The PDK used here is IHP SG13G2 with a modified .lib file: the timing, capacitance and power values were changed, while the .lef, .gds and wire RC files are unchanged. All results below are for the modified .lib, and differ from what the original PDK gives.

==> src/rtl/direction_input.sv <==
// ---------------------------------------------------------------------------
// direction_input
//
// Purpose:
//   Input side of the snake board I/O. The four direction buttons are
//   synchronised and debounced. Each debounced press becomes a one-cycle
//   pulse, and the latest press is held in a one-entry pending slot. On each
//   game-step tick that slot is committed to the snake heading.
//
// Parameters:
//   DEBOUNCE_CYCLES  consecutive stable cycles needed to accept a level change
//   INIT_DIR         heading after reset (N=0, E=1, S=2, W=3)
//
// Ports:
//   clk          in   1  system clock, single domain
//   rst          in   1  synchronous active-high reset
//   btn_raw      in   4  asynchronous buttons, active-high [0]=N [1]=E [2]=S [3]=W
//   tick         in   1  one-cycle game-step strobe; commits the pending press
//   btn_state    out  4  debounced button levels
//   press        out  4  one-cycle pulse per button on its debounced rising edge
//   dir          out  2  current committed heading
//   dir_changed  out  1  one-cycle pulse after a commit that changed dir
//
// Configuration macro:
//   DIR_REVERSAL_BLOCK_EN  when defined, a pending 180-degree reversal is
//                          discarded at commit (slot still clears).
// ---------------------------------------------------------------------------
module direction_input #(
  parameter int unsigned DEBOUNCE_CYCLES = 120000,
  parameter logic [1:0]  INIT_DIR        = 2'd1
) (
  input  logic       clk,
  input  logic       rst,
  input  logic [3:0] btn_raw,
  input  logic       tick,
  output logic [3:0] btn_state,
  output logic [3:0] press,
  output logic [1:0] dir,
  output logic       dir_changed
);

  localparam int unsigned      CNT_W    = $clog2(DEBOUNCE_CYCLES + 1);
  localparam logic [CNT_W-1:0] CNT_LAST = CNT_W'(DEBOUNCE_CYCLES - 1);
  localparam logic [CNT_W-1:0] CNT_ONE  = CNT_W'(1);

  logic [3:0]       sync1_q, sync1_d;
  logic [3:0]       sync2_q, sync2_d;
  logic [3:0]       state_q, state_d;
  logic [3:0]       state_prev_q, state_prev_d;
  logic [CNT_W-1:0] cnt_q [4];
  logic [CNT_W-1:0] cnt_d [4];
  logic [3:0]       press_q, press_d;
  logic             pend_valid_q, pend_valid_d;
  logic [1:0]       pend_dir_q, pend_dir_d;
  logic [1:0]       dir_q, dir_d;
  logic             dir_changed_q, dir_changed_d;

  logic             take_valid;
  logic [1:0]       take_dir;
  logic             rev_blocked;
  logic             commit;

  // Two-stage synchroniser; only sync2 is used downstream.
  always_comb begin
    sync1_d = btn_raw;
    sync2_d = sync1_q;
  end

  // Per-bit debounce: the counter tracks how long sync has disagreed with
  // the accepted level; the level flips on the DEBOUNCE_CYCLES-th
  // consecutive disagreeing cycle.
  always_comb begin
    for (int i = 0; i < 4; i++) begin
      cnt_d[i]   = cnt_q[i];
      state_d[i] = state_q[i];
      if (sync2_q[i] == state_q[i]) begin
        cnt_d[i] = '0;
      end else if (cnt_q[i] == CNT_LAST) begin
        state_d[i] = ~state_q[i];
        cnt_d[i]   = '0;
      end else begin
        cnt_d[i] = cnt_q[i] + CNT_ONE;
      end
    end
  end

  // Registered rising-edge pulse, one cycle after btn_state rises.
  always_comb begin
    state_prev_d = state_q;
    press_d      = state_q & ~state_prev_q;
  end

  // Press arbitration, priority N > E > S > W.
  always_comb begin
    take_valid = |press_q;
    take_dir   = 2'd0;
    if (press_q[0]) begin
      take_dir = 2'd0;
    end else if (press_q[1]) begin
      take_dir = 2'd1;
    end else if (press_q[2]) begin
      take_dir = 2'd2;
    end else if (press_q[3]) begin
      take_dir = 2'd3;
    end
  end

`ifdef DIR_REVERSAL_BLOCK_EN
  assign rev_blocked = (pend_dir_q == (dir_q ^ 2'b10));
`else
  assign rev_blocked = 1'b0;
`endif

  // Commit uses the slot as it stood before this edge; a press arriving in
  // the same cycle refills the slot afterwards and waits for the next tick.
  always_comb begin
    commit        = tick && pend_valid_q && !rev_blocked;
    dir_d         = commit ? pend_dir_q : dir_q;
    dir_changed_d = commit && (pend_dir_q != dir_q);
    pend_dir_d    = take_valid ? take_dir : pend_dir_q;
    if (take_valid) begin
      pend_valid_d = 1'b1;
    end else if (tick) begin
      pend_valid_d = 1'b0;
    end else begin
      pend_valid_d = pend_valid_q;
    end
  end

  always_ff @(posedge clk) begin
    if (rst) begin
      sync1_q       <= '0;
      sync2_q       <= '0;
      state_q       <= '0;
      state_prev_q  <= '0;
      press_q       <= '0;
      pend_valid_q  <= 1'b0;
      pend_dir_q    <= 2'd0;
      dir_q         <= INIT_DIR;
      dir_changed_q <= 1'b0;
      for (int i = 0; i < 4; i++) begin
        cnt_q[i] <= '0;
      end
    end else begin
      sync1_q       <= sync1_d;
      sync2_q       <= sync2_d;
      state_q       <= state_d;
      state_prev_q  <= state_prev_d;
      press_q       <= press_d;
      pend_valid_q  <= pend_valid_d;
      pend_dir_q    <= pend_dir_d;
      dir_q         <= dir_d;
      dir_changed_q <= dir_changed_d;
      for (int i = 0; i < 4; i++) begin
        cnt_q[i] <= cnt_d[i];
      end
    end
  end

  assign btn_state   = state_q;
  assign press       = press_q;
  assign dir         = dir_q;
  assign dir_changed = dir_changed_q;

endmodule

==> config.mk <==
export PLATFORM = ihp-sg13g2
export DESIGN_NAME = direction_input
export DESIGN_NICKNAME = d
export VERILOG_FILES = /design/src/rtl/direction_input.sv
export SDC_FILE = /design/constraint.sdc
export NUM_CORES = 1
export LEC_CHECK = 0
export ABC_AREA = 1
export BUFFER_PORTS_ARGS = -buffer_cell sg13g2_buf_2
export CAP_MARGIN = 30
export CELL_PAD_IN_SITES_DETAIL_PLACEMENT = 1
export CELL_PAD_IN_SITES_GLOBAL_PLACEMENT = 2
export CORE_MARGIN = 25
export CORE_UTILIZATION = 44
export DETAILED_ROUTE_END_ITERATION = 8
export GPL_TIMING_DRIVEN = 0
export LIB_FILES = /design/modified/sg13g2_stdcell_typ_1p20V_25C.lib
export PLACE_DENSITY = 0.84
export SYNTH_ARGS = -nofsm -noshare
export SYNTH_HDL_FRONTEND = slang
export SYNTH_SLANG_ARGS = --single-unit
==> constraint.sdc <==
create_clock -name clk -period 3.01 [get_ports clk]
set_input_delay 0.7525 -clock clk [delete_from_list [all_inputs] [get_ports clk]]
set_output_delay 0.7525 -clock clk [all_outputs]
set_load 0.02 [all_outputs]
==> ihp-sg13g2_excerpts/config.mk <==
# Some lines of ihp-sg13g2/config.mk
# A value set with ?= is a default, which the design's own settings replace.
export DONT_USE_CELLS += \
sg13g2_lgcp_1 \
sg13g2_sighold \
sg13g2_slgcp_1 \
sg13g2_dfrbp_2
export MIN_ROUTING_LAYER    ?= Metal2
export MAX_ROUTING_LAYER    ?= Metal5
==> ihp-sg13g2_excerpts/tech.lef <==
# Some lines of ihp-sg13g2/lef/sg13g2_tech.lef
LAYER Metal2
  TYPE ROUTING ;
  DIRECTION VERTICAL ;
  PITCH 0.48 ;
  WIDTH 0.20 ;
END Metal2
LAYER Metal3
  TYPE ROUTING ;
  DIRECTION HORIZONTAL ;
  PITCH 0.42 ;
  WIDTH 0.20 ;
END Metal3
LAYER Metal4
  TYPE ROUTING ;
  DIRECTION VERTICAL ;
  PITCH 0.48 ;
  WIDTH 0.20 ;
END Metal4
LAYER Metal5
  TYPE ROUTING ;
  DIRECTION HORIZONTAL ;
  PITCH 0.42 ;
  WIDTH 0.20 ;
END Metal5
# Some lines of ihp-sg13g2/lef/sg13g2_stdcell.lef
SITE CoreSite
  CLASS CORE ;
  SIZE 0.48 BY 3.78 ;
END CoreSite
==> ihp-sg13g2_excerpts/setRC.tcl <==
# Some lines of ihp-sg13g2/setRC.tcl
# Resistance in kohm and capacitance in pF, per um of wire. Final timing uses extracted values instead.
set_layer_rc -layer Metal2 -resistance 2.53519E-03 -capacitance 1.69121E-04
set_layer_rc -layer Metal3 -resistance 1.54329E-03 -capacitance 1.82832E-04
set_layer_rc -layer Metal4 -resistance 6.31424E-04 -capacitance 1.66454E-04
set_layer_rc -layer Metal5 -resistance 6.84051E-04 -capacitance 8.57431E-05
set_wire_rc -signal -resistance 2.07259E-03 -capacitance 1.73072E-04
set_wire_rc -clock -resistance 2.48603E-03 -capacitance 1.44812E-04
==> ihp-sg13g2_excerpts/modified/cells.lib <==
/* Modified .lib (not the original IHP SG13G2 values) */
/* Excerpt of the modified library that the flow read. Cells: for some kinds of gate, the type with
   the most total area after synthesis of the first run. It also covers part of the worst setup path
   after synthesis of the first run. Some of that path's arcs have their delay table, with only the
   index points near the path's slews and loads. Where several tables fit an arc's edges, the
   slowest sets its delay; tables that set no delay on this path are left out. Further tables are
   examples, with their first few index points only. Everything else is left out. */
/* /design/modified/sg13g2_stdcell_typ_1p20V_25C.lib (modified) */
library (sg13g2_stdcell_typ_1p20V_25C) {
  delay_model : table_lookup;
  capacitive_load_unit (1,pf);
  leakage_power_unit : "1pW";
  time_unit : "1ns";
  voltage_unit : "1V";
  input_threshold_pct_fall : 50;
  input_threshold_pct_rise : 50;
  nom_voltage : 1.2;
  output_threshold_pct_fall : 50;
  output_threshold_pct_rise : 50;
  slew_lower_threshold_pct_fall : 20;
  slew_lower_threshold_pct_rise : 20;
  slew_upper_threshold_pct_fall : 80;
  slew_upper_threshold_pct_rise : 80;
  power_lut_template (POWER_7x7ds1) {
    variable_1 : input_transition_time;
    variable_2 : total_output_net_capacitance;
  }
  lu_table_template (TIMING_DELAY_7x7ds1) {
    variable_1 : input_net_transition;
    variable_2 : total_output_net_capacitance;
  }
  power_lut_template (passive_POWER_7x1ds1) {
    variable_1 : input_transition_time;
  }
  cell (sg13g2_a21oi_1) {
    area : 9.072;
    cell_leakage_power : 64.1071;
    pin (Y) {
      direction : "output";
      function : "!((A1*A2)+B1)";
      max_capacitance : 0.3;
      timing () {
        related_pin : "B1";
        timing_sense : negative_unate;
        timing_type : combinational;
        when : "(A1 * !A2)";
        cell_rise (TIMING_DELAY_7x7ds1) {
          index_1 ("0.0186, 0.0966");
          index_2 ("0.001, 0.0234");
          values ( \
            "0.0420392, 0.168988", \
            "0.0679005, 0.202463" \
          );
        }
      }
    }
    pin (A1) {
      direction : "input";
      capacitance : 0.00340573;
      rise_capacitance : 0.00337409;
      fall_capacitance : 0.00343737;
    }
    pin (A2) {
      direction : "input";
      capacitance : 0.00344592;
      rise_capacitance : 0.00349828;
      fall_capacitance : 0.00339357;
    }
    pin (B1) {
      direction : "input";
      capacitance : 0.00325247;
      rise_capacitance : 0.00333214;
      fall_capacitance : 0.0031728;
    }
  }
  cell (sg13g2_and2_1) {
    area : 9.072;
    cell_leakage_power : 130.73;
    pin (X) {
      direction : "output";
      function : "(A*B)";
      max_capacitance : 0.3;
    }
    pin (A) {
      direction : "input";
      capacitance : 0.00231373;
      rise_capacitance : 0.00231538;
      fall_capacitance : 0.00231207;
    }
    pin (B) {
      direction : "input";
      capacitance : 0.00230787;
      rise_capacitance : 0.00235644;
      fall_capacitance : 0.00225929;
    }
  }
  cell (sg13g2_and3_1) {
    area : 12.7008;
    pin (X) {
      direction : "output";
      function : "(A*B*C)";
      max_capacitance : 0.3;
      timing () {
        related_pin : "A";
        timing_sense : positive_unate;
        timing_type : combinational;
        cell_rise (TIMING_DELAY_7x7ds1) {
          index_1 ("0.0966, 0.174, 0.3294, 0.6408");
          index_2 ("0.001, 0.0234, 0.039");
          values ( \
            "0.155776, 0.253207, 0.309848", \
            "0.185407, 0.284803, 0.341472", \
            "0.228421, 0.330781, 0.387557", \
            "0.289327, 0.401252, 0.458168" \
          );
        }
      }
    }
    pin (A) {
      direction : "input";
      capacitance : 0.00230751;
      rise_capacitance : 0.00230103;
      fall_capacitance : 0.00231398;
    }
    pin (B) {
      direction : "input";
      capacitance : 0.00228811;
      rise_capacitance : 0.00232644;
      fall_capacitance : 0.00224978;
    }
    pin (C) {
      direction : "input";
      capacitance : 0.00229546;
      rise_capacitance : 0.00234472;
      fall_capacitance : 0.0022462;
    }
  }
  cell (sg13g2_buf_1) {
    area : 7.2576;
    cell_leakage_power : 55.1585;
    pin (X) {
      direction : "output";
      function : "A";
      max_capacitance : 0.3;
      timing () {
        related_pin : "A";
        timing_sense : positive_unate;
        timing_type : combinational;
        cell_fall (TIMING_DELAY_7x7ds1) {
          index_1 ("0.0186, 0.0966");
          index_2 ("0.001, 0.0234");
          values ( \
            "0.0874792, 0.179099", \
            "0.141899, 0.235946" \
          );
        }
      }
    }
    pin (A) {
      direction : "input";
      capacitance : 0.00237656;
      rise_capacitance : 0.00240737;
      fall_capacitance : 0.00234575;
    }
  }
  cell (sg13g2_dfrbpq_1) {
    area : 48.9888;
    cell_leakage_power : 403.308;
    pin (Q) {
      direction : "output";
      function : "IQ";
      max_capacitance : 0.3;
      timing () {
        related_pin : "CLK";
        timing_sense : non_unate;
        timing_type : rising_edge;
        cell_rise (TIMING_DELAY_7x7ds1) {
          index_1 ("0.0186, 0.0966");
          index_2 ("0.001, 0.0234");
          values ( \
            "0.236031, 0.33455", \
            "0.292763, 0.39215" \
          );
        }
      }
    }
    pin (CLK) {
      direction : "input";
      capacitance : 0.00249271;
      rise_capacitance : 0.00267242;
      fall_capacitance : 0.00228306;
      internal_power () {
        rise_power (passive_POWER_7x1ds1) {
          index_1 ("0.0186, 0.0966");
          values ( \
            "0.00740136, 0.00714254" \
          );
        }
      }
    }
    pin (D) {
      direction : "input";
      capacitance : 0.00127766;
      rise_capacitance : 0.00126858;
      fall_capacitance : 0.00128675;
    }
    pin (RESET_B) {
      direction : "input";
      capacitance : 0.00457799;
      rise_capacitance : 0.00458693;
      fall_capacitance : 0.00457054;
    }
    ff (IQ,IQN) {
      clear : "RESET_B'";
      clocked_on : "CLK";
      next_state : "D";
    }
  }
  cell (sg13g2_inv_1) {
    area : 5.4432;
    cell_leakage_power : 47.2524;
    pin (Y) {
      direction : "output";
      function : "!(A)";
      max_capacitance : 0.3;
      timing () {
        related_pin : "A";
        timing_sense : negative_unate;
        timing_type : combinational;
        cell_rise (TIMING_DELAY_7x7ds1) {
          index_1 ("0.0186, 0.0966, 0.174");
          index_2 ("0.0234, 0.039, 0.0648");
          values ( \
            "0.125647, 0.189643, 0.295282", \
            "0.188521, 0.255066, 0.361047", \
            "0.238324, 0.312631, 0.42321" \
          );
        }
      }
      internal_power () {
        related_pin : "A";
        rise_power (POWER_7x7ds1) {
          index_1 ("0.0186, 0.0966");
          index_2 ("0.001, 0.0234, 0.039");
          values ( \
            "0.00144245, 0.0018549, 0.00184923", \
            "0.00144202, 0.00162531, 0.00169813" \
          );
        }
      }
    }
    pin (A) {
      direction : "input";
      capacitance : 0.00335492;
      rise_capacitance : 0.00341546;
      fall_capacitance : 0.00329438;
    }
  }
  cell (sg13g2_nand2_1) {
    area : 7.2576;
    cell_leakage_power : 77.1833;
    pin (Y) {
      direction : "output";
      function : "!(A*B)";
      max_capacitance : 0.3;
      timing () {
        related_pin : "B";
        timing_sense : negative_unate;
        timing_type : combinational;
        cell_fall (TIMING_DELAY_7x7ds1) {
          index_1 ("0.0186, 0.0966");
          index_2 ("0.001, 0.0234, 0.039");
          values ( \
            "0.0340091, 0.12433, 0.186103", \
            "0.0579036, 0.160108, 0.222642" \
          );
        }
      }
    }
    pin (A) {
      direction : "input";
      capacitance : 0.00288593;
      rise_capacitance : 0.00292764;
      fall_capacitance : 0.00284422;
    }
    pin (B) {
      direction : "input";
      capacitance : 0.00297812;
      rise_capacitance : 0.00309603;
      fall_capacitance : 0.0028602;
    }
  }
  cell (sg13g2_nor2_1) {
    area : 7.2576;
    cell_leakage_power : 48.0956;
    pin (Y) {
      direction : "output";
      function : "!(A+B)";
      max_capacitance : 0.3;
      timing () {
        related_pin : "A";
        timing_sense : negative_unate;
        timing_type : combinational;
        cell_rise (TIMING_DELAY_7x7ds1) {
          index_1 ("0.0186, 0.0966, 0.174");
          index_2 ("0.001, 0.0234");
          values ( \
            "0.049918, 0.205771", \
            "0.0780766, 0.242808", \
            "0.0933769, 0.275123" \
          );
        }
      }
      internal_power () {
        related_pin : "B";
        rise_power (POWER_7x7ds1) {
          index_1 ("0.0186, 0.0966, 0.174");
          index_2 ("0.001, 0.0234, 0.039");
          values ( \
            "0.00122381, 0.00145271, 0.00145408", \
            "0.0011781, 0.00131394, 0.0013334", \
            "0.00126253, 0.00130182, 0.00131225" \
          );
        }
      }
    }
    pin (A) {
      direction : "input";
      capacitance : 0.00328393;
      rise_capacitance : 0.00325315;
      fall_capacitance : 0.00331471;
    }
    pin (B) {
      direction : "input";
      capacitance : 0.00315258;
      rise_capacitance : 0.00323219;
      fall_capacitance : 0.00307297;
    }
  }
  cell (sg13g2_o21ai_1) {
    area : 9.072;
    cell_leakage_power : 58.2544;
    pin (Y) {
      direction : "output";
      function : "!((A1+A2)*B1)";
      max_capacitance : 0.3;
      timing () {
        related_pin : "B1";
        timing_sense : negative_unate;
        timing_type : combinational;
        when : "(!A1 * A2)";
        cell_fall (TIMING_DELAY_7x7ds1) {
          index_1 ("0.0966, 0.174, 0.3294, 0.6408");
          index_2 ("0.001, 0.0234");
          values ( \
            "0.0513187, 0.164905", \
            "0.0623565, 0.198658", \
            "0.0764785, 0.250706", \
            "0.0946925, 0.325776" \
          );
        }
      }
    }
    pin (A1) {
      direction : "input";
      capacitance : 0.00394471;
      rise_capacitance : 0.00405309;
      fall_capacitance : 0.00383634;
    }
    pin (A2) {
      direction : "input";
      capacitance : 0.0039085;
      rise_capacitance : 0.00412722;
      fall_capacitance : 0.00368978;
    }
    pin (B1) {
      direction : "input";
      capacitance : 0.00375527;
      rise_capacitance : 0.00386056;
      fall_capacitance : 0.00364998;
    }
  }
  cell (sg13g2_or2_2) {
    area : 10.8864;
    cell_leakage_power : 89.1031;
    pin (X) {
      direction : "output";
      function : "(A+B)";
      max_capacitance : 0.6;
      timing () {
        related_pin : "A";
        timing_sense : positive_unate;
        timing_type : combinational;
        cell_rise (TIMING_DELAY_7x7ds1) {
          index_1 ("0.0186, 0.0966, 0.174");
          index_2 ("0.001, 0.0468, 0.078");
          values ( \
            "0.0699063, 0.145096, 0.190933", \
            "0.113528, 0.189525, 0.235344", \
            "0.143327, 0.221574, 0.267317" \
          );
        }
      }
    }
    pin (A) {
      direction : "input";
      capacitance : 0.00218592;
      rise_capacitance : 0.00217549;
      fall_capacitance : 0.00219636;
    }
    pin (B) {
      direction : "input";
      capacitance : 0.00203243;
      rise_capacitance : 0.00207907;
      fall_capacitance : 0.00198579;
    }
  }
  cell (sg13g2_tiehi) {
    area : 7.2576;
    cell_leakage_power : 35.4203;
    pin (L_HI) {
      direction : "output";
      function : "1";
    }
  }
  cell (sg13g2_xnor2_1) {
    area : 14.5152;
    cell_leakage_power : 185.029;
    pin (Y) {
      direction : "output";
      function : "!(A^B)";
      max_capacitance : 0.3;
      timing () {
        related_pin : "A";
        timing_sense : non_unate;
        timing_type : combinational;
        cell_rise (TIMING_DELAY_7x7ds1) {
          index_1 ("0.0186, 0.0966");
          index_2 ("0.001, 0.0234, 0.039");
          values ( \
            "0.0897536, 0.307585, 0.455973", \
            "0.135197, 0.360662, 0.50965" \
          );
        }
      }
    }
    pin (A) {
      direction : "input";
      capacitance : 0.00657749;
      rise_capacitance : 0.00661633;
      fall_capacitance : 0.00653866;
    }
    pin (B) {
      direction : "input";
      capacitance : 0.00595332;
      rise_capacitance : 0.00597824;
      fall_capacitance : 0.0059284;
    }
  }
}
The following results are with the modified .lib, not the original.
Use of the excerpt's cells after synthesis of the first run
- cells by type (cell type ; count ; total area (um^2)):
    dfrbpq_1 ; 94 ; 4604.9
    nor2_1 ; 67 ; 486.3
    inv_1 ; 68 ; 370.1
    nand2_1 ; 42 ; 304.8
    a21oi_1 ; 21 ; 190.5
    o21ai_1 ; 20 ; 181.4
    and2_1 ; 6 ; 54.4
    buf_1 ; 5 ; 36.3
    xnor2_1 ; 2 ; 29.0
    and3_1 ; 2 ; 25.4
    or2_2 ; 1 ; 10.9
    tiehi ; 1 ; 7.3
    types not in the excerpt (11) ; 126 ; 1259.2
    total ; 455 ; 7560.6

Cell delays on the worst setup path before layout of the first run
OpenSTA, ideal clock, no wires.
- path kind: input port to flip-flop
- arrival at the input port: 0.7525 ns
- arcs (cell type ; arc ; edges ; slew at the input (ns) ; load capacitance (pF) ; arc delay (ns)):
    buf_1 ; A -> X ; fall -> fall ; 0.0000 ; 0.0143 ; 0.1287
    inv_1 ; A -> Y ; fall -> rise ; 0.0879 ; 0.0286 ; 0.2036
    o21ai_1 ; B1 -> Y ; rise -> fall ; 0.1904 ; 0.0032 ; 0.0774
    a21oi_1 ; B1 -> Y ; fall -> rise ; 0.0601 ; 0.0070 ; 0.0906
    nand2_1 ; B -> Y ; rise -> fall ; 0.0852 ; 0.0246 ; 0.1599
    inv_1 ; A -> Y ; fall -> rise ; 0.1459 ; 0.0300 ; 0.2503
    and3_1 ; A -> X ; rise -> rise ; 0.2150 ; 0.0013 ; 0.1980
- arrival: 1.8611 ns
- data required time: 2.8253 ns
- setup slack: 0.9643 ns

The following results are with the modified .lib, not the original.
==> results of run 1 <==
-- cell usage after synthesis, drive strengths merged --
cell,n
a21oi,21
and2,6
and3,2
buf,5
dfrbpq,94
inv,69
nand2,45
nand2b,4
nand3,7
nand4,21
nor2,72
nor2b,24
nor3,53
nor4,8
o21ai,20
or2,1
tiehi,1
xnor2,2
-- cell families (layout without fill, tap and decap cells) --
logic type      after synthesis  in the layout  synth area share [%]
other cells                   1             94                0.0960
buf+inv                      74            115                  5.47
xor+xnor                      2              2                 0.384
compound gates               41             41                  4.92
simple gates                243            243                  28.2
flops                        94             94                  60.9
-- layout make-up --
| class | count | area (sq um) | share of cell area [%] |
|---|---|---|---|
| sequential | 94 | 4600 | 52.1 |
| multi-input combinational | 286 | 2530 | 28.7 |
| tie | 94 | 682 | 7.72 |
| clock buffer | 19 | 410 | 4.64 |
| inverter | 69 | 377 | 4.27 |
| timing repair buffer | 22 | 189 | 2.14 |
| buffer | 5 | 36.3 | 0.411 |
-- power by group through the flow --
stage	clock network [W]	logic, W	registers (W)
3_5_place_dp	0	0.0000287	0.00115
3_3_place_gp	0	0.0000270	0.00115
6_report	0.000687	0.0000301	0.00112
2_1_floorplan	0	0.0000207	0.00115
5_1_grt	0.000763	0.0000364	0.00112
4_1_cts	0.000714	0.0000288	0.00112
-- registers in the layout, indices dropped and copies added (netlist names) --
signal / count
pend_dir_q: 2
sync2_q: 4
btn_state: 4
sync1_q: 4
dir: 2
press: 4
cnt_q: 68
state_prev_q: 4
dir_changed: 1
pend_valid_q: 1
-- worst reg2reg max path, stage delays in order (launching register included) --
cell and delay, ns:
dfrbpq_1 0.34, nand3_1 0.17, nor2b_2 0.14, and2_1 0.18
nand2_1 0.06, inv_1 0.13, nand2_1 0.10, nand2_1 0.16
buf_1 0.23, buf_1 0.35, nor3_1 0.10
-- worst max path at each step --
stage / slack (ns) / start / to / depth (start not counted)
detailed placement: 0.37 / rst / cnt_q[1][3] / 8
floorplan: 0.96 / rst / cnt_q[1][3] / 7
global placement: 0.53 / rst / cnt_q[1][3] / 7
CTS: 0.81 / cnt_q[2][0] / cnt_q[2][5] / 10
finish: 0.86 / cnt_q[2][0] / cnt_q[2][5] / 10
global route: 0.53 / cnt_q[2][14] / cnt_q[2][9] / 9
-- placed cells by master (no fill, tap or decap), drive strengths merged --
| cell type | netlist | final |
|---|---|---|
| nand4 | 21 | 21 |
| o21ai | 20 | 20 |
| nor3 | 53 | 53 |
| nand3 | 7 | 7 |
| tiehi | 1 | 94 |
| xnor2 | 2 | 2 |
| buf | 5 | 46 |
| nor2b | 24 | 24 |
| and2 | 6 | 6 |
| or2 | 1 | 1 |
| inv | 69 | 69 |
| a21oi | 21 | 21 |
| nand2 | 45 | 45 |
| dfrbpq | 94 | 94 |
| nor4 | 8 | 8 |
| and3 | 2 | 2 |
| nand2b | 4 | 4 |
| nor2 | 72 | 72 |
-- layer usage --
metal	global-route usage (%)	wire, um
Metal2	13.1	6530
Metal3	7.30	4590
Metal4	0	116
Metal5	0	0
-- stage by stage --
stage          worst slack [ns]  power [W]  instance area (sq um)  util (%)  cells
2_1_floorplan             0.964    0.00117                   8240         -    548
3_3_place_gp              0.526    0.00118                   8380      49.9    564
3_5_place_dp              0.372    0.00118                   8420      50.2    570
4_1_cts                   0.814    0.00187                   8830      52.6    589
5_1_grt                   0.528    0.00192                   8830      52.6    589
6_report                  0.858    0.00184                   8830      52.6    589
==> impl_metrics.toml, run 1 <==
[detailed_routing]
drtIter0Drc = 137
routed_wl_um = 11200
wire_per_inst_um = 19.1
firstDrtPassIters = 4
ant_nets = 0
via_per_inst = 5.23
drc_errors = 0
num_vias = 3081

[clock_network]
path_clk_slew_ns = 0.07
cts_resized = 0
clk_latency_ns = 0.62
postCtsSetupRepairBufs = 0
cts_hold_buffers = 0
cts_num_sinks = 94
clock-root-buffer = "buf_4"
cts_made_buffers = 17
cts_tree = "done"
ctsLongestPathBuffers = 2
htreeDepth = 4

[sta]
finalSetupViolCount = 0
tns_ns = 0
relSlewSlack_pct = 84.5
drv_slew = 0
fin_hold_ws_ns = 0.351
tightest_slew_ns = 0.389
period_needed_ns = 2.15
hold_violations = 0
fmax_mhz = 465
drv_fanout = 1
period_share_pct = 71.5
rsz0062_at_grt = "no"
clock_skew_ns = 0.00896

[cells_and_area]
final.fill_count = 1152
drive_above_1_share_pct = 9.68
num-nets-final = 596
antenna_cells = 0
syn_to_final_growth_pct = 16.8

[synthesis]
synthTopCellsByArea = "dfrbpq_1 (61%), nor2_1 (6.4%), nor3_1 (6.1%), inv_1 (4.9%), nand2_1 (4.0%)"
synth_cells = 455
synth_top_area_share_pct = 60.9
yosysTopAreaCell = "dfrbpq_1"
syn_avg_cell_area_sq_um = 16.6
yosysWarnings = 1
ys_ff_latch = 94
ys_seq_area_share_pct = 60.9
yosysUniqueCellTypes = 23
syn_area_sq_um = 7560

[floorplanning]
die-area_sq_um = 32800
die_w_um = 181
die_h_um = 181
core_area_sq_um = 16800
nWellTaps = 0
start_util_pct = 45.1
rows = 34
io_pins = 18

[critical_path]
crit_type = "reg -> reg"
cp_slowest_cell = "buf_1"
worstPathCellList = "nand3_1, nor2b_2, and2_1, nand2_1, inv_1, nand2_1, nand2_1, buf_1, buf_1, nor3_1"
end_kind = "register"
path_delay_family = "simple AND/OR/NAND/NOR gates"
path_common_cell = "nand2_1"
rr_worst_depth = 10
rr_endpoint = "cnt_q[2][5]"
required_ns = 3.43
critPathBufInv = 3
critPathLaunchType = "register"
ff2ff_setup_slack_ns = 0.86
r2r-start = "cnt_q[2][0]"
critical_path_arrival_ns = 2.58
cp_max_fo = 8
max_stage_delay_ns = 0.35

[min_path]
worstHoldStart = "btn_raw[1]"
hp-class = "in -> reg"
hold_depth = 2
hold-path-endpoint = "sync1_q[1]"

[power]
internal_power_w = 0.00152
p_sw_w = 0.000317
leakage_nw = 297
swShare_pct = 17.2
max-vdd-ir-drop_mv = 4.49
p_seq_share_pct = 61.1
combPwrFrac_pct = 1.6
clkPwrFrac_pct = 37.3
cellPowerDensity_nw_per_um2 = 208

[run_status]
violations = "max-fanout violations"
status = "complete, but fails checks"

[global_route]
grt.total_usage_pct = 4.95
grt_pass1_vias = 3274
grt_pass1_wl_um = 19400
antenna_found_initial = 0
gr-total-overflow = 0
grt_max_degree = 17

[place]
io_buffers = 16
gp_congestion = 0.473
dp_hpwl_um = 8850

[job]
cap_viol_max_count = 0
Note: power is estimated with default switching activity, not from simulation.
==> run 2, diff against run 1 <==
Settings changed: CORE_UTILIZATION 44 to 41, PLACE_DENSITY 0.84 to 0.79.
Clock period 3.01 ns to 2.1 ns, I/O delays scaled along.
The following results are with the modified .lib, not the original.
==> impl_metrics.toml, run 2 (synthesized netlist as in run 1, its figures left out) <==
[place]
post-place-ws_ns = -0.286
post-place-cells = 570
io_buffers = 16
gp_congestion = 0.479
dp_hpwl_um = 8580

[clock_network]
ctsLongestPathBuffers = 2
clk_latency_ns = 0.62
clock-root-buffer = "buf_4"
path_clk_slew_ns = 0.07
cts_num_sinks = 94
cts_tree = "done"
htreeDepth = 4
cts_made_buffers = 17

[sta]
hold_violations = 0
finalSetupViolCount = 0
clock_skew_ns = 0.00820
fin_ws_ns = 0.158
relSlewSlack_pct = 86.8
tightest_slew_ns = 0.332
drv_fanout = 1
period_share_pct = 92.5
drv_slew = 0
fmax_mhz = 515
period_needed_ns = 1.94
rsz0062_at_grt = "yes"

[detailed_routing]
num_vias = 3103
routed_wl_um = 11500
ant_nets = 0
wl_metal3_um = 4880
drtIter0Drc = 91
firstDrtPassIters = 4
via_per_inst = 5.08
wl_metal4_um = 72
drc_errors = 0
wl_metal2_um = 6510
wire_per_inst_um = 18.8

[run_status]
violations = "max-fanout violations"
status = "complete, but fails checks"

[global_route]
grt.busiest_layer = "Metal2"
grt_pass1_vias = 3363
globalRoutemetal3Util_pct = 7.42
grt_max_degree = 17
grt.total_usage_pct = 4.78
globalRoutemetal4Util_pct = 0
gr-usage-metal2_pct = 12.2
antenna_found_initial = 0
grt_pass1_wl_um = 19300
gr-total-overflow = 0

[critical_path]
max_stage_delay_ns = 0.32
cp_slowest_cell = "dfrbpq_1"
crit_type = "reg -> reg"
critical_path_arrival_ns = 2.38
ff2ff_setup_slack_ns = 0.16
r2r-start = "cnt_q[0][1]"
worstPathCellList = "nand3_1, nor2_2, nand4_1, nor2b_2, nand4_1, nor3_2, nand4_1, a21oi_1"
required_ns = 2.54
rr_endpoint = "cnt_q[0][15]"
path_common_cell = "nand4_1"
rr_worst_depth = 8
critPathLaunchType = "register"
end_kind = "register"
cp_max_fo = 5

[floorplanning]
die_h_um = 186
io_pins = 18
nWellTaps = 0
rows = 35
core_area_sq_um = 17800
start_util_pct = 42.4
die_w_um = 186
die-area_sq_um = 34500

[cells_and_area]
antenna_cells = 0
post-route-util_pct = 50.7
layout_common_cells = "tiehi (94), dfrbpq_1 (93), inv_1 (68)"
largest_register_ffs = 68
syn_to_final_growth_pct = 19.7
final.fill_count = 1236
regMostFlops = "cnt_q"
num-nets-final = 618
layout_commonest_cell = "tiehi"
drive_above_1_share_pct = 11.5
fin_cells = 611

[min_path]
hold-path-endpoint = "sync1_q[2]"
hold_depth = 2
worstHoldStart = "btn_raw[2]"
hp-class = "in -> reg"

[power]
cellPowerDensity_nw_per_um2 = 292
max-vdd-ir-drop_mv = 3.14
leakage_nw = 329

[job]
cap_viol_max_count = 0
run 2: cell count changes in the layout (fill, tap and decap cells not counted), moves of 2 or more:
cell | before | now
buf_1 | 11 | 28
buf_2 | 18 | 21
nor2_1 | 67 | 64
nor2_2 | 5 | 8
buf_4 | 1 | 3
nand2_1 | 42 | 40
nand2_2 | 3 | 5
run 2: report_power, final:
group / switching, W / internal [W]
Sequential: 0.00000327 / 0.00161
Clock: 0.000419 / 0.000569
Combinational: 0.0000351 / 0.00000923
Total: 0.000457 / 0.00219
run 2: final cells by class:
type	count	area (sq um)	share of cell area [%]
clock buffers	19	410	4.53
plain buffers	4	30.8	0.341
inverters	69	377	4.17
tie cells	94	682	7.54
multi-input cells	286	2570	28.4
flip-flops and latches	94	4610	50.9
repair buffers	45	374	4.13
run 2: critical path, delay by kind of cell, from the launching register on:
family	cells	cell delay [ns]
flip-flops	1	0.32
AND/OR/NAND/NOR	7	1.37
AO/OA/AOI/OAI	1	0.08
run 2: stage by stage:
step / instance area (sq um) / total power [W] / hold slack (ns) / setup TNS (ns)
4_1_cts: 8840 / 0.00268 / 0.102 / 0
3_3_place_gp: 8380 / 0.00169 / 0.344 / -2.68
3_5_place_dp: 8420 / 0.00169 / 0.348 / -5.84
6_report: 9050 / 0.00264 / 0.121 / 0
5_1_grt: 9050 / 0.00276 / 0.0742 / -0.247
2_1_floorplan: 8240 / 0.00168 / 0.338 / 0
run 2: layer usage:
metal | vias to the layer above | share of wire (%)
Metal4 | 0 | 0.63
Metal2 | 1316 | 57
Metal1 | 1777 | -
Metal5 | - | 0
Metal3 | 10 | 43
run 2: worst max-delay path by stage:
stage / startpoint / end / slack, ns / cells past startpoint
after floorplan: rst / cnt_q[1][3] / 0.28 / 7
after global placement: rst / cnt_q[1][3] / -0.16 / 7
after detailed placement: rst / cnt_q[1][3] / -0.29 / 8
after CTS: cnt_q[2][0] / cnt_q[2][7] / 0.02 / 10
after global routing: cnt_q[0][1] / cnt_q[0][15] / -0.06 / 8
final: cnt_q[0][1] / cnt_q[0][15] / 0.16 / 8
run 2: timing repair:
item	4_1_cts	5_1_grt
setup buffers	0	23
setup endpoints to repair	22	40
hold buffers	0	0
pin swaps	0	9
gates resized for setup	3	12
==> run 3, diff against run 2 <==
Settings changed: CORE_UTILIZATION 41 to 42, CTS_BUF_LIST set to sg13g2_buf_8, GPL_TIMING_DRIVEN 0 to unset, PLACE_DENSITY 0.79 to 0.81.
The following results are with the modified .lib, not the original.
==> impl_metrics.toml, run 3 (synthesized netlist as in run 1, its figures left out) <==
[floorplanning]
die_h_um = 184
nWellTaps = 0
die_w_um = 184
die-area_sq_um = 33900
io_pins = 18
start_util_pct = 42.8
core_area_sq_um = 17700
rows = 35

[place]
dp_hpwl_um = 8570
post-place-cells = 571
io_buffers = 17
post-place-ws_ns = 0.132
gp_congestion = 0.487

[detailed_routing]
ant_nets = 0
num_vias = 3027
routed_wl_um = 11300
drc_errors = 0
drtIter0Drc = 121
firstDrtPassIters = 4
wire_per_inst_um = 18.9
via_per_inst = 5.09

[critical_path]
ff2ff_setup_slack_ns = 0.13
max_stage_delay_ns = 0.34
cp_max_fo = 4
path_common_cell = "nor2b_2"
end_kind = "register"
worstPathCellList = "nand3_1, nor2b_2, nand4_1, nor2b_2, nand4_1, nor2b_2, nand2_1, nor2_1, a21oi_1, nor2_1"
r2r-start = "cnt_q[3][0]"
cp_slowest_cell = "dfrbpq_1"
rr_endpoint = "cnt_q[3][15]"
path_depth = 10
critPathBufInv = 0
critical_path_arrival_ns = 2.21
path_delay_family = "simple AND/OR/NAND/NOR gates"
critPathLaunchType = "register"
required_ns = 2.34
crit_type = "reg -> reg"
rr_worst_depth = 10

[sta]
relSlewSlack_pct = 87.8
fin_ws_ns = 0.127
hold_violations = 0
clock_skew_ns = 0.00574
fin_hold_ws_ns = 0.320
period_share_pct = 93.9
drv_fanout = 1
fmax_mhz = 507
tightest_slew_ns = 0.306
period_needed_ns = 1.97
drv_slew = 0
rsz0062_at_grt = "yes"
finalSetupViolCount = 0

[power]
leakage_nw = 324
cellPowerDensity_nw_per_um2 = 295
max-vdd-ir-drop_mv = 4.98

[clock_network]
clk_latency_ns = 0.42
cts_tree = "done"
cts_hold_buffers = 0
ctsLongestPathBuffers = 2
clock-root-buffer = "buf_8"
htreeDepth = 4
cts_num_sinks = 94
cts_made_buffers = 17
path_clk_slew_ns = 0.06

[job]
cap_viol_max_count = 0

[cells_and_area]
largest_register_ffs = 68
syn_to_final_growth_pct = 18.0
layout_common_cells = "dfrbpq_1 (94), tiehi (94), inv_1 (70)"
antenna_cells = 0
final.fill_count = 1229
drive_above_1_share_pct = 10.4
fin_cells = 595
num-nets-final = 602
regMostFlops = "cnt_q"

[min_path]
worstHoldStart = "btn_raw[1]"
hold-path-endpoint = "sync1_q[1]"
hold_depth = 2
hp-class = "in -> reg"

[global_route]
gr-usage-metal2_pct = 13.0
gr-total-overflow = 0
globalRoutemetal4Util_pct = 0
grt_pass1_wl_um = 19600
grt.total_usage_pct = 4.92
globalRoutemetal3Util_pct = 7.34
grt_max_degree = 17
grt.busiest_layer = "Metal2"
grt_pass1_vias = 3368
antenna_found_initial = 0

[run_status]
status = "complete, but fails checks"
violations = "max-fanout violations"
## run 3: per-layer routing
layer	wire, um	share of wire [%]	up-vias
Metal1	-	-	1751
Metal2	6750	60	1274
Metal3	4510	40	2
Metal4	7	0.062	0
Metal5	0	0	-
## run 3: timing repair
item / 4_1_cts / 5_1_grt
resized for setup: 0 / 2
setup endpoints to repair: 0 / 18
setup buffers: 0 / 5
hold endpoints to repair: 0 / 0
## run 3: worst max path at each step
stage           startpoint            to  slack, ns
2_1_floorplan          rst   cnt_q[1][3]       0.28
3_3_place_gp   cnt_q[1][0]  cnt_q[1][14]       0.19
6_report       cnt_q[3][0]  cnt_q[3][15]       0.13
5_1_grt        cnt_q[3][0]  cnt_q[3][14]      -0.05
3_5_place_dp   cnt_q[1][0]  cnt_q[1][16]       0.13
4_1_cts        cnt_q[1][0]  cnt_q[1][16]       0.09
## run 3: power by group
part	switching, W	total (W)	internal, W
Combinational	0.0000346	0.0000436	0.00000900
Sequential	0.00000331	0.00162	0.00161
Clock	0.000417	0.000970	0.000553
Total	0.000455	0.00263	0.00218
## run 3: layout make-up
class | instances | area, sq um | area share [%]
Multi-Input combinational cell | 286 | 2560 | 28.7
Sequential cell | 94 | 4600 | 51.6
Clock inverter | 2 | 10.9 | 0.122
Inverter | 69 | 377 | 4.23
Timing Repair Buffer | 33 | 288 | 3.23
Clock buffer | 17 | 401 | 4.49
Tie cell | 94 | 682 | 7.65
## run 3: worst reg2reg max path, delay by kind of cell (launching register included)
family           cells  stage delay (ns)
AO/OA/AOI/OAI        1             0.10
flip-flops           1             0.34
AND/OR/NAND/NOR      9             1.34
## run 3: through the flow
stage	total power [W]	setup TNS (ns)	instance area, sq um	utilization [%]
after floorplan	0.00168	0	8240	-
after global placement	0.00169	0	8450	47.9
after detailed placement	0.00169	0	8450	47.9
after CTS	0.00266	0	8860	50.2
after global routing	0.00275	-0.160	8920	50.5
final	0.00263	0	8920	50.5
